`src/rtl/alu_share_arbiter_pkg.sv`:
```
// alu_share_arbiter_pkg
//   Shared definitions for the shared-ALU arbiter:
//   - RES_W        : width of the shared ALU datapath (fixed at 4)
//   - OP_ADD..OP_XOR : supported opcodes; every other opcode is an error
//   - state_t      : IDLE / EXEC / RESP controller states
//   - alu_out_t    : result plus unsupported-opcode flag
//   - alu_eval     : the 4-bit ALU core, evaluated on latched operands
package alu_share_arbiter_pkg;

  localparam int RES_W = 4;

  localparam logic [2:0] OP_ADD = 3'b000;
  localparam logic [2:0] OP_SUB = 3'b001;
  localparam logic [2:0] OP_AND = 3'b010;
  localparam logic [2:0] OP_OR  = 3'b011;
  localparam logic [2:0] OP_XOR = 3'b100;

  typedef enum logic [1:0] {
    ST_IDLE = 2'd0,
    ST_EXEC = 2'd1,
    ST_RESP = 2'd2
  } state_t;

  typedef struct packed {
    logic [RES_W-1:0] result;
    logic             err;
  } alu_out_t;

  // Arithmetic wraps modulo 2^RES_W. Unsupported opcodes give a zero
  // result with err set; the transaction still completes.
  function automatic alu_out_t alu_eval(input logic [RES_W-1:0] a,
                                        input logic [RES_W-1:0] b,
                                        input logic [2:0]       op);
    alu_out_t r;
    r.result = '0;
    r.err    = 1'b0;
    case (op)
      OP_ADD:  r.result = a + b;
      OP_SUB:  r.result = a - b;
      OP_AND:  r.result = a & b;
      OP_OR:   r.result = a | b;
      OP_XOR:  r.result = a ^ b;
      default: r.err    = 1'b1;
    endcase
    return r;
  endfunction

endpackage

```
`src/rtl/alu_rr_arbiter.sv`:
```
// alu_rr_arbiter
//   Combinational round-robin pick. Searches req_valid upward from ptr,
//   wrapping modulo N_REQ, and returns the first asserted requester.
// Ports:
//   valid  in  N_REQ   request lines
//   ptr    in  IW      highest-priority index this cycle
//   grant  out N_REQ   one-hot grant (zero when nothing is valid)
//   idx    out IW      index of the granted requester
//   any    out 1       at least one request is valid
module alu_rr_arbiter #(
  parameter int N_REQ = 4,
  parameter int IW    = $clog2(N_REQ)
) (
  input  logic [N_REQ-1:0] valid,
  input  logic [IW-1:0]    ptr,
  output logic [N_REQ-1:0] grant,
  output logic [IW-1:0]    idx,
  output logic             any
);

  // cand[k] = (ptr + k) mod N_REQ; N_REQ need not be a power of two, so the
  // wrap is an explicit subtract rather than a natural overflow.
  logic [IW-1:0] cand [N_REQ];

  genvar gi;
  generate
    for (gi = 0; gi < N_REQ; gi++) begin : g_cand
      logic [IW:0] sum;
      assign sum = {1'b0, ptr} + (IW+1)'(gi);
      assign cand[gi] = (sum >= (IW+1)'(N_REQ)) ? IW'(sum - (IW+1)'(N_REQ))
                                                 : IW'(sum);
    end
  endgenerate

  // Walk offsets from farthest to nearest so the nearest valid one wins.
  always_comb begin
    idx = '0;
    any = 1'b0;
    for (int k = N_REQ - 1; k >= 0; k--) begin
      if (valid[cand[k]]) begin
        idx = cand[k];
        any = 1'b1;
      end
    end
  end

  assign grant = any ? (N_REQ'(1) << idx) : '0;

endmodule

```
`src/rtl/alu_share_arbiter.sv`:
```
// alu_share_arbiter
//   Shares one 4-bit ALU among N_REQ requesters. IDLE grants round-robin and
//   latches the winner's operands, EXEC registers the ALU result, RESP holds
//   a tagged result until the consumer accepts it.
// Ports:
//   clk, rst              clock, synchronous active-high reset
//   req_valid/req_ready   per-requester handshake (ready one-hot or zero)
//   req_a, req_b          packed operands, requester i at [i*W +: W]
//   req_op                packed opcodes, requester i at [i*3 +: 3]
//   rsp_valid/rsp_ready   result handshake
//   rsp_id                requester owning the result
//   rsp_result, rsp_err   ALU result and unsupported-opcode flag
//   busy                  controller not in IDLE
//   op_count              completed responses, wraps
module alu_share_arbiter
  import alu_share_arbiter_pkg::*;
#(
  parameter int N_REQ = 4,
  parameter int W     = RES_W,
  parameter int CNT_W = 16
) (
  input  logic                     clk,
  input  logic                     rst,
  input  logic [N_REQ-1:0]         req_valid,
  output logic [N_REQ-1:0]         req_ready,
  input  logic [N_REQ*W-1:0]       req_a,
  input  logic [N_REQ*W-1:0]       req_b,
  input  logic [N_REQ*3-1:0]       req_op,
  output logic                     rsp_valid,
  input  logic                     rsp_ready,
  output logic [$clog2(N_REQ)-1:0] rsp_id,
  output logic [W-1:0]             rsp_result,
  output logic                     rsp_err,
  output logic                     busy,
  output logic [CNT_W-1:0]         op_count
);

  localparam int IW = $clog2(N_REQ);

  state_t           state_reg, state_next;
  logic [IW-1:0]    ptr_reg, ptr_next;
  logic [IW-1:0]    gnt_id_reg;
  logic [W-1:0]     a_reg, b_reg;
  logic [2:0]       op_reg;
  logic [W-1:0]     result_reg;
  logic             err_reg;
  logic [CNT_W-1:0] op_count_reg, op_count_next;

  logic             load_req, load_res;
  logic [N_REQ-1:0] ready_comb;
  logic             rsp_valid_comb;

  logic [N_REQ-1:0] arb_grant;
  logic [IW-1:0]    arb_idx;
  logic             arb_any;
  alu_out_t         alu_out;

  alu_rr_arbiter #(
    .N_REQ (N_REQ),
    .IW    (IW)
  ) u_arb (
    .valid (req_valid),
    .ptr   (ptr_reg),
    .grant (arb_grant),
    .idx   (arb_idx),
    .any   (arb_any)
  );

  assign alu_out = alu_eval(a_reg, b_reg, op_reg);

  always_comb begin
    state_next     = state_reg;
    ptr_next       = ptr_reg;
    op_count_next  = op_count_reg;
    load_req       = 1'b0;
    load_res       = 1'b0;
    ready_comb     = '0;
    rsp_valid_comb = 1'b0;
    case (state_reg)
      ST_IDLE: begin
        if (arb_any) begin
          ready_comb = arb_grant;
          load_req   = 1'b1;
          state_next = ST_EXEC;
        end
      end
      ST_EXEC: begin
        load_res   = 1'b1;
        state_next = ST_RESP;
      end
      ST_RESP: begin
        rsp_valid_comb = 1'b1;
        if (rsp_ready) begin
          op_count_next = op_count_reg + CNT_W'(1);
          // Priority moves just past the requester that was served.
          ptr_next      = (gnt_id_reg == IW'(N_REQ - 1)) ? '0
                                                         : gnt_id_reg + IW'(1);
          state_next    = ST_IDLE;
        end
      end
      default: state_next = ST_IDLE;
    endcase
  end

  always_ff @(posedge clk) begin
    if (rst) begin
      state_reg    <= ST_IDLE;
      ptr_reg      <= '0;
      gnt_id_reg   <= '0;
      a_reg        <= '0;
      b_reg        <= '0;
      op_reg       <= '0;
      result_reg   <= '0;
      err_reg      <= 1'b0;
      op_count_reg <= '0;
    end else begin
      state_reg    <= state_next;
      ptr_reg      <= ptr_next;
      op_count_reg <= op_count_next;
      if (load_req) begin
        gnt_id_reg <= arb_idx;
        a_reg      <= req_a[int'(arb_idx)*W +: W];
        b_reg      <= req_b[int'(arb_idx)*W +: W];
        op_reg     <= req_op[int'(arb_idx)*3 +: 3];
      end
      if (load_res) begin
        result_reg <= alu_out.result;
        err_reg    <= alu_out.err;
      end
    end
  end

  // Handshake outputs are masked while reset is asserted so no transfer can
  // be observed by a neighbour during the reset cycle itself.
  assign req_ready  = rst ? '0 : ready_comb;
  assign rsp_valid  = rsp_valid_comb & ~rst;
  assign rsp_id     = gnt_id_reg;
  assign rsp_result = result_reg;
  assign rsp_err    = err_reg;
  assign busy       = (state_reg != ST_IDLE);
  assign op_count   = op_count_reg;

endmodule

```
`config.mk`:
```
export PLATFORM = asap7
export DESIGN_NAME = alu_share_arbiter
export DESIGN_NICKNAME = d
export VERILOG_FILES = /design/src/rtl/alu_share_arbiter_pkg.sv /design/src/rtl/alu_rr_arbiter.sv /design/src/rtl/alu_share_arbiter.sv
export SDC_FILE = /design/constraint.sdc
export NUM_CORES = 1
export LEC_CHECK = 0
export BUFFER_PORTS_ARGS = -buffer_cell BUFx2_ASAP7_75t_R
export CORE_MARGIN = 1
export CORE_UTILIZATION = 25
export CORNER = WC
export DETAILED_ROUTE_END_ITERATION = 6
export PLACE_DENSITY = 0.52
export SYNTH_ARGS = -nofsm -noshare
export SYNTH_HDL_FRONTEND = slang
export SYNTH_SLANG_ARGS = --single-unit
```
`constraint.sdc`:
```
# times in ps, capacitances in fF
create_clock -name clk -period 570 [get_ports clk]
set_input_delay 28.5 -clock clk [delete_from_list [all_inputs] [get_ports clk]]
set_output_delay 28.5 -clock clk [all_outputs]
set_load 2 [all_outputs]
```
* Word-level counts from Yosys, hierarchy flattened *
Index checks and enable logic that the tools add are counted.

storage, ports and cells
  bits in registers = 38
  latch bits = 0
  memory bits (writable) = 0
  bits in read-only memories = 0
  bits of input ports = 51
  output and inout bits = 29
  logic and storage cells = 86
  memories = 0

operators by class
  add/subtract/negate cells = 11
  multipliers = 1
  divide/modulo/power cells = 0
  magnitude comparators = 8
  eq/ne operators = 9
  shift operators = 4
  muxes and demuxes = 33
  bitwise logic cells = 5
  reduce and logical (&&, ||, !) cells = 6

operator list
  kind                   count
  $shiftx 16x5->4        2
  $mux 2                 11
  $pmux 4 s5             1
  $add 16x1->16 const B  1
  $mux 1                 13
  $lt 2x3->1 const B     4
  $mux 4                 3
  $shiftx 12x5->3        1
  $ge 3x3->1 const B     3
  $bmux 1 s2             4
  $sub 2x1->2 const B    4
  $add 2x2->3 const B    2
  $eq 3x2->1 const B     2
  $pmux 2 s3             1
  $reduce_or 5->1        1
  $add 4x4->4            1
  $and 4x4->4            1
  $eq 2x2->1 const B     2
  $mul 2x2->4 const B    1
  $or 4x4->4             1
  $reduce_and 2->1       2
  $shl 1x2->4 const A    1
  $sub 4x4->4            1
  $xor 4x4->4            1
  13 further kinds       13

* Logic depth before layout (Yosys ltp) *
Gate-level depths: netlist of run 1.

  depth in word-level cells = 13
  depth in mapped cells = 10
  depth with buffers taken out = 8

* By module *
From an unflattened synthesis of run 1, not the netlist that was laid out.

unflattened totals
  cell total of the unflattened synthesis = 344
  area total of the unflattened synthesis = 39.249 µm²

modules (own cells, without submodules)
  module             times used  cells each  area each (µm²)  seq. area each (µm²)
  alu_share_arbiter  1           312         36.275           11.081
  alu_rr_arbiter     1           32          2.974            0.000

* Worst setup path before layout of run 1 *
Ideal clock, no wire load.

  path type = reg-to-reg
  start point = register op_count_reg[1] (netlist: op_count[1])
  end point = register op_count_reg[15] (netlist: op_count[15])
  arrival = 483.6 ps
  data required time = 542.4 ps
  path slack = 58.8 ps
  stages on the path, launching flop included = 8
  path buffers = 1
  period minus slack after synthesis = 511.2 ps
  cell sequence = DFFHQNx1 OR3x1 OR5x1 OR5x1 BUFx3 OR5x1 XNOR2x1 AND2x4

on the way
  longest elaborated chain between the ends = 1

ends and longest elaborated chain
  item                      line                      RTL
  start: declaration        alu_share_arbiter.sv:47   logic [CNT_W-1:0] op_count_reg, op_count_next;
  start signal: assignment  alu_share_arbiter.sv:119  op_count_reg <= op_count_next;
  $add 16x1->16             alu_share_arbiter.sv:94   op_count_next = op_count_reg + CNT_W'(1);

No other way between the ends.
A chain may end at the register's enable or synchronous reset.

* Worst setup path in the final report of run 1 *
  start point = register op_count_reg[0] (netlist: op_count[0])
  end point = register op_count_reg[15] (netlist: op_count[15])

The elaborated chain is that of the path after synthesis.

==> flow_summary_export.csv, run 1 <==
group,metric,value,unit
global_route,grt-ovfl-total,0,
final_layout,syn2layout_area_growth,22.8,%
cts,numCtsBuffers,5,
final_layout,final_nets,446,
power_and_ir_drop,vdd_drop_max,0.000867,V
global_route,grt_max_degree,26,
timing,post-route-period-util,87.5,%
timing,slew_headroom,45.8,%
cts,post_cts_resize_count,0,
cts,cts_max_path_buffers,2,
floorplan,ios,80,
cts,cts_tree,"built",
synth,synth_seq_area_share,29.2,%
final_layout,most-common-layout-cells,"BUFx2, INVx1, DFFHQNx1",
cts,worstSkewPairLatency,82,ps
hold_path,holdPathStages,4,
timing,tns,0,ps
critical_path,critPathKind,"flip-flop to flip-flop",
power_and_ir_drop,seqPwrFrac,41.8,%
placed_design,io_buffers,79,
power_and_ir_drop,p_per_area,3900,nW/µm²
detailed_routing,drt-total-wl,770,µm
timing,slew_viol_final,0,
timing,tightest_slew,173,ps
global_route,grt_pass1_vias,2826,
hold_path,min_from,"req_op[1]",
floorplan,die_w,14.3,µm
detailed_routing,dr_total_vias,2839,
critical_path,r2r_end,"op_count[15]",
outcome,outcome,"finished, final reports clean",
critical_path,path_max_fanout,7,
hold_path,hold_path.class,"input pin to flip-flop",
critical_path,slowest_stage,"DFFHQNx1",
detailed_routing,drc,0,
timing,fmax,2000,MHz
global_route,grt_pass1_wl,1.27,mm
synth,yosys_warnings,1,
detailed_routing,wl_per_cell,1.59,µm
floorplan,die_area,205,µm²
detailed_routing,drtPass1Iterations,2,
final_layout,largest_reg_flops,16,
synth,avgSynthCellArea,0.120,µm²
critical_path,critPathLaunch,"op_count[0]",
floorplan,die_h,14.3,µm
power_and_ir_drop,p_switching,0.0000607,W
timing,setup_viol,0,
placed_design,hpwlAfterDp,624,µm
synth,syn_area,37.9,µm²
floorplan,initial_utilization,25.5,%
final_layout,finalNonFillerCells,485,
critical_path,cp_cell_sequence,"OR3x1 -> OR5x1 -> OR5x1 -> OR5x1 -> XNOR2x1 -> AND2x4",
timing,period_needed,499,ps
synth,ys_seq_elements,38,
flow_run,cap_violations,0,
power_and_ir_drop,leakagePower,571,nW
cts,clock-root-buffer,"BUFx4",
power_and_ir_drop,comb_power_share,37.7,%
timing,rsz0062_at_grt,"false",
critical_path,required,635,ps
synth,synth-async-reset-ratio,0,%
critical_path,max_stage_delay,103,ps
cts,clock-sinks,38,
cts,clk_pin_slew,37,ps
power_and_ir_drop,sw_frac_of_total,33.5,%
global_route,track_usage,4.61,%
timing,hold_viol,0,
floorplan,core,149,µm²
critical_path,cp_num_buf_inv,0,
global_route,m3_usage,8.08,%
detailed_routing,drtAntennaViolNets,0,
power_and_ir_drop,p_int,0.000120,W
critical_path,reg2reg_depth,6,
timing,fin_worst_skew,5.03,ps
critical_path,cp-start-kind,"flip-flop",
synth,synth-main-ff-cell,"DFFHQNx1",
detailed_routing,drt_iter0_markers,29,
critical_path,reg2reg_from,"op_count[0]",
synth,syn_inst,315,
cts,htree_num_levels,2,
global_route,grt.busiest_layer,"M2",
final_layout,drive_above_1_share,48.6,%
power_and_ir_drop,pwr-share-clk,20.5,%
detailed_routing,via_per_inst,5.85,
hold_path,hold_end,"op_reg[1]",
synth,synth_nets,367,
critical_path,reg2reg_slack,71,ps
placed_design,gp_congestion,0.530,
global_route,m4_usage,2.35,%
critical_path,cpMostUsedCell,"OR5x1",
final_layout,layout_commonest_cell,"BUFx2",
global_route,use_m2,10.5,%
synth,ys_types,35,
placed_design,place_inst,464,
floorplan,rows,45,
critical_path,crit_path_end_kind,"flip-flop",
critical_path,cp_top_family,"simple AND/OR/NAND/NOR gates",
final_layout,diodes,0,
critical_path,cp.arrival,564,ps
## synth_stat cells, drive strengths merged, types with 9 or more instances
cell,n,share of area (%)
BUF,26,5.0
AND3,16,3.7
OR2,13,3.0
OR3,26,6.0
INV,38,4.4
DFFHQN,38,29
NOR2,10,2.3
NAND2,16,3.7
AND2,38,8.9
OAI21,12,3.7
AOI21,9,2.8
XNOR2,12,5.2
## area by class of cell
class / count / area [µm²]
multi-input combinational: 213 / 23.3
tap: 90 / 2.62
fill: 717 / 102
timing repair buffer: 98 / 7.16
inverter: 38 / 1.66
sequential: 38 / 11.1
clock inverter: 3 / 0.248
clock buffer: 5 / 0.510
## cells by family (layout without fill, tap and decap cells)
| logic type | after synthesis | count (layout) | synth area share (%) |
|---|---|---|---|
| buf+inv | 64 | 144 | 9.42 |
| compound gates | 67 | 67 | 23.3 |
| fa+ha+maj | 4 | 4 | 1.58 |
| flops | 38 | 38 | 29.2 |
| simple gates | 128 | 128 | 30.4 |
| xor+xnor | 14 | 14 | 6.00 |
## layer usage
layer | vias up | wire [µm]
M1 | 1208 | -
M2 | 1460 | 327
M6 | 0 | 0
M4 | 33 | 72
M3 | 138 | 338
M5 | 0 | 32
M7 | - | 0
## power by group through the flow
stage | registers [W] | clock network [W] | logic [W]
3_3_place_gp | 0.0000783 | 0 | 0.0000668
6_report | 0.0000758 | 0.0000371 | 0.0000685
3_5_place_dp | 0.0000784 | 0 | 0.0000669
2_1_floorplan | 0.0000764 | 0 | 0.0000582
5_1_grt | 0.0000763 | 0.0000401 | 0.0000725
4_1_cts | 0.0000758 | 0.0000383 | 0.0000692
## timing repair
| action | in CTS | in global routing |
|---|---|---|
| setup buffers | 0 | 0 |
| hold endpoints to repair | 7 | 0 |
| hold buffers | 13 | 0 |
## worst min-delay path, delay by kind of cell
kind / cells / cell delay, ps
buf+inv: 2 / 52
compound gates: 2 / 36
## metrics by stage
step | area (µm²) | hold slack [ps] | total power, W | setup WS [ps] | util [%]
after global placement | 44.8 | 75.3 | 0.000145 | 72.8 | 30.1
after CTS | 46.6 | 10.0 | 0.000183 | 69.1 | 31.3
after detailed placement | 44.8 | 76.1 | 0.000145 | 70.4 | 30.1
after global routing | 46.6 | 11.9 | 0.000189 | 56.6 | 31.3
after floorplan | 37.9 | 45.8 | 0.000135 | 58.8 | -
final | 46.6 | 9.65 | 0.000181 | 71.0 | 31.3
## how the worst max path moves through the flow
stage	end	cells after the start	slack [ps]
after floorplan	op_count[15]	7	59
after global placement	op_count[15]	6	73
after detailed placement	op_count[15]	6	70
after CTS	op_count[15]	6	69
after global routing	op_count[15]	6	57
final	op_count[15]	6	71
Note: power is estimated with default switching activity, not from simulation.
==> run 2: changes to the inputs <==
--- a/config.mk
+++ b/config.mk
@@ -5,12 +5,14 @@
 export SDC_FILE = /design/constraint.sdc
 export NUM_CORES = 1
 export LEC_CHECK = 0
+export ABC_AREA = 1
 export BUFFER_PORTS_ARGS = -buffer_cell BUFx2_ASAP7_75t_R
 export CORE_MARGIN = 1
 export CORE_UTILIZATION = 25
 export CORNER = WC
 export DETAILED_ROUTE_END_ITERATION = 6
-export PLACE_DENSITY = 0.52
+export PLACE_DENSITY = 0.51
+export RECOVER_POWER = 25
 export SYNTH_ARGS = -nofsm -noshare
 export SYNTH_HDL_FRONTEND = slang
 export SYNTH_SLANG_ARGS = --single-unit
==> flow_summary_export.csv, run 2 <==
group,metric,value,unit
cts,clock-root-buffer,"BUFx4",
placed_design,gp_congestion,0.540,
critical_path,cp_top_family,"simple AND/OR/NAND/NOR gates",
timing,hold_viol,0,
global_route,grt_pass1_vias,3406,
placed_design,pre_cts_ws,36.9,ps
timing,post-route-period-util,96.3,%
flow_run,cap_violations,0,
cts,clk_pin_slew,38,ps
floorplan,die_h,15.3,µm
detailed_routing,dr_total_vias,3472,
synth,synth_nets,445,
cts,cts_tree,"built",
global_route,grt-ovfl-total,0,
final_layout,diodes,0,
floorplan,initial_utilization,25.7,%
final_layout,postLayoutCoreUtil,33.1,%
final_layout,drive_above_1_share,39.0,%
global_route,grt_pass1_wl,1.56,mm
power_and_ir_drop,finalPower,0.000262,W
detailed_routing,wl_per_cell,1.57,µm
detailed_routing,drtAntennaViolNets,0,
global_route,track_usage,5.14,%
cts,cts_max_path_buffers,2,
synth,syn_area,44.0,µm²
floorplan,die_area,233,µm²
floorplan,die_w,15.3,µm
critical_path,crit_path_end_kind,"output pin",
floorplan,core,171,µm²
timing,fin_ws,21.2,ps
timing,slew_headroom,35.8,%
timing,tns,0,ps
cts,numCtsBuffers,5,
floorplan,rows,48,
critical_path,cp.depth,11,
hold_path,min_from,"req_b[7]",
synth,synth-async-reset-ratio,0,%
outcome,outcome,"finished, final reports clean",
cts,clock-sinks,38,
critical_path,slowest_stage,"DFFHQNx1",
final_layout,finish.instance_area,56.8,µm²
critical_path,r2r_end,"a_reg[0]",
final_layout,fill_cells,852,
critical_path,critPathKind,"flip-flop to output pin",
critical_path,cp.arrival,520,ps
detailed_routing,via_per_inst,5.68,
final_layout,final_nets,566,
timing,fin_worst_skew,4.85,ps
global_route,grt_max_degree,25,
synth,yosys.area.top_type,"DFFHQNx1",
synth,synth_seq_area_share,25.2,%
synth,syn_inst,393,
timing,period_needed,549,ps
placed_design,place_area,52.1,µm²
synth,avgSynthCellArea,0.112,µm²
critical_path,reg2reg_slack,22,ps
power_and_ir_drop,vdd_drop_max,0.00164,V
critical_path,required,542,ps
critical_path,cp-start-kind,"flip-flop",
detailed_routing,drt-total-wl,959,µm
cts,worstSkewPairLatency,83,ps
power_and_ir_drop,leakagePower,672,nW
placed_design,hpwlAfterDp,771,µm
final_layout,largest_reg_flops,16,
critical_path,reg2reg_depth,14,
synth,yosysTopAreaCellShare,25.2,%
critical_path,max_stage_delay,106,ps
timing,fmax,1820,MHz
critical_path,reg2reg_from,"ptr_reg[0]",
final_layout,most-common-layout-cells,"BUFx2, INVx1, NOR2x1",
timing,tightest_slew,205,ps
critical_path,path_max_fanout,6,
critical_path,cp_num_buf_inv,2,
detailed_routing,drt_iter0_markers,49,
timing,slew_viol_final,0,
floorplan,ios,80,
placed_design,io_buffers,79,
cts,htree_num_levels,2,
hold_path,hold_path.class,"input pin to flip-flop",
synth,yosys_warnings,1,
final_layout,layout_commonest_cell,"BUFx2",
synth,synth-main-ff-cell,"DFFHQNx1",
final_layout,syn2layout_area_growth,29.2,%
hold_path,holdPathStages,4,
synth,ys_seq_elements,38,
hold_path,hold_end,"b_reg[3]",
synth,ys_types,31,
synth,yosysMostFrequentCell,"INVx1",
detailed_routing,drtPass1Iterations,3,
synth,synth.area.top_cells,"DFFHQNx1, NOR2x1, OAI21x1, NAND2x1, AOI21x1",
critical_path,cp_cell_sequence,"BUFx6f -> AND2x2 -> NOR2x2 -> NOR2x1 -> NOR2x1 -> AOI21x1 -> NAND2x2 -> NAND2x2 -> NOR2x2 -> AND3x1 -> BUFx2",
synth,ys_top_cells_by_count,"INVx1, NOR2x1, NAND2x1",
power_and_ir_drop,p_per_area,4620,nW/µm²
timing,setup_viol,0,
detailed_routing,drc,0,
-- run 2: cell types whose count changed after synthesis, sizes merged, moves of 9 or more --
cell | previous run | this run
XNOR2 | 12 | 3
OR3 | 26 | 9
INV | 38 | 64
NOR2 | 10 | 45
NAND2 | 16 | 45
AOI21 | 9 | 25
AND2 | 38 | 20
OAI21 | 12 | 33
AO21 | 8 | 24
BUF | 26 | 14
OR2 | 13 | 1
-- run 2: stage by stage --
| step | std cells | hold slack, ps |
|---|---|---|
| 3_5_place_dp | 563 | 76.5 |
| 3_3_place_gp | 563 | 75.9 |
| 6_report | 611 | 3.32 |
| 4_1_cts | 594 | 0.146 |
| 5_1_grt | 611 | 0.384 |
| 2_1_floorplan | 393 | 44.9 |
-- run 2: power by group --
group	internal, W	total (W)	switching, W
logic	0.0000572	0.000124	0.0000663
clock network	0.0000344	0.0000570	0.0000226
registers	0.0000736	0.0000813	0.00000765
-- run 2: repair_timing --
action                                  in CTS  in global routing
hold endpoints to repair                     9                  5
setup buffers                                9                 11
hold buffers                                14                  6
endpoints found under the setup margin       4                  4
pin swaps                                    5                  8
gates resized for setup                      8                  4
-- run 2: kinds of logic after synthesis --
group / Yosys count / synth area share (%)
XOR/XNOR: 12 / 4.38
buffers and inverters: 78 / 9.15
adder cells (fa/ha/maj): 2 / 0.762
AND/OR/NAND/NOR: 159 / 34.3
AO/OA/AOI/OAI: 104 / 26.2
flip-flops: 38 / 25.2
-- run 2: metal layers --
layer | up-vias | part of all wire [%] | GRT usage (%) | wire (µm)
M1 | 1512 | - | - | -
M2 | 1792 | 44 | 12.2 | 422
M3 | 136 | 44 | 9.13 | 422
M4 | 32 | 8.3 | 2.32 | 80
M5 | 0 | 3.5 | 1.57 | 34
M6 | 0 | 0 | 0 | 0
M7 | - | 0 | 0 | 0
-- run 2: cell type report --
class                   instances  area (µm²)  share of cell area (%)
flip-flops and latches         38        11.1                    19.5
well taps                      96        2.80                    4.93
clock buffers                   8        1.27                    2.23
inverters                      64        2.87                    5.05
repair buffers                128        9.74                    17.1
multi-input cells             277        29.1                    51.2
-- run 2: worst register-to-register path, stage by stage (launching register included) --
cell,delay (ps)
DFFHQNx1,105
BUFx6f,43
AND2x2,40
NOR2x2,24
NOR2x1,27
NOR2x1,23
AOI21x1,32
NAND2x2,23
NAND2x2,30
BUFx6f,32
BUFx6f,41
AND2x2,49
OAI21x1,14
BUFx2,31
NOR2x1,16
-- run 2: worst max-delay path by stage --
stage                          start            to
after CTS                 ptr_reg[0]  req_ready[0]
after detailed placement  ptr_reg[0]      b_reg[1]
after floorplan           ptr_reg[0]  req_ready[0]
after global routing      ptr_reg[0]  req_ready[0]
final                     ptr_reg[0]  req_ready[0]
after global placement    ptr_reg[0]      b_reg[2]
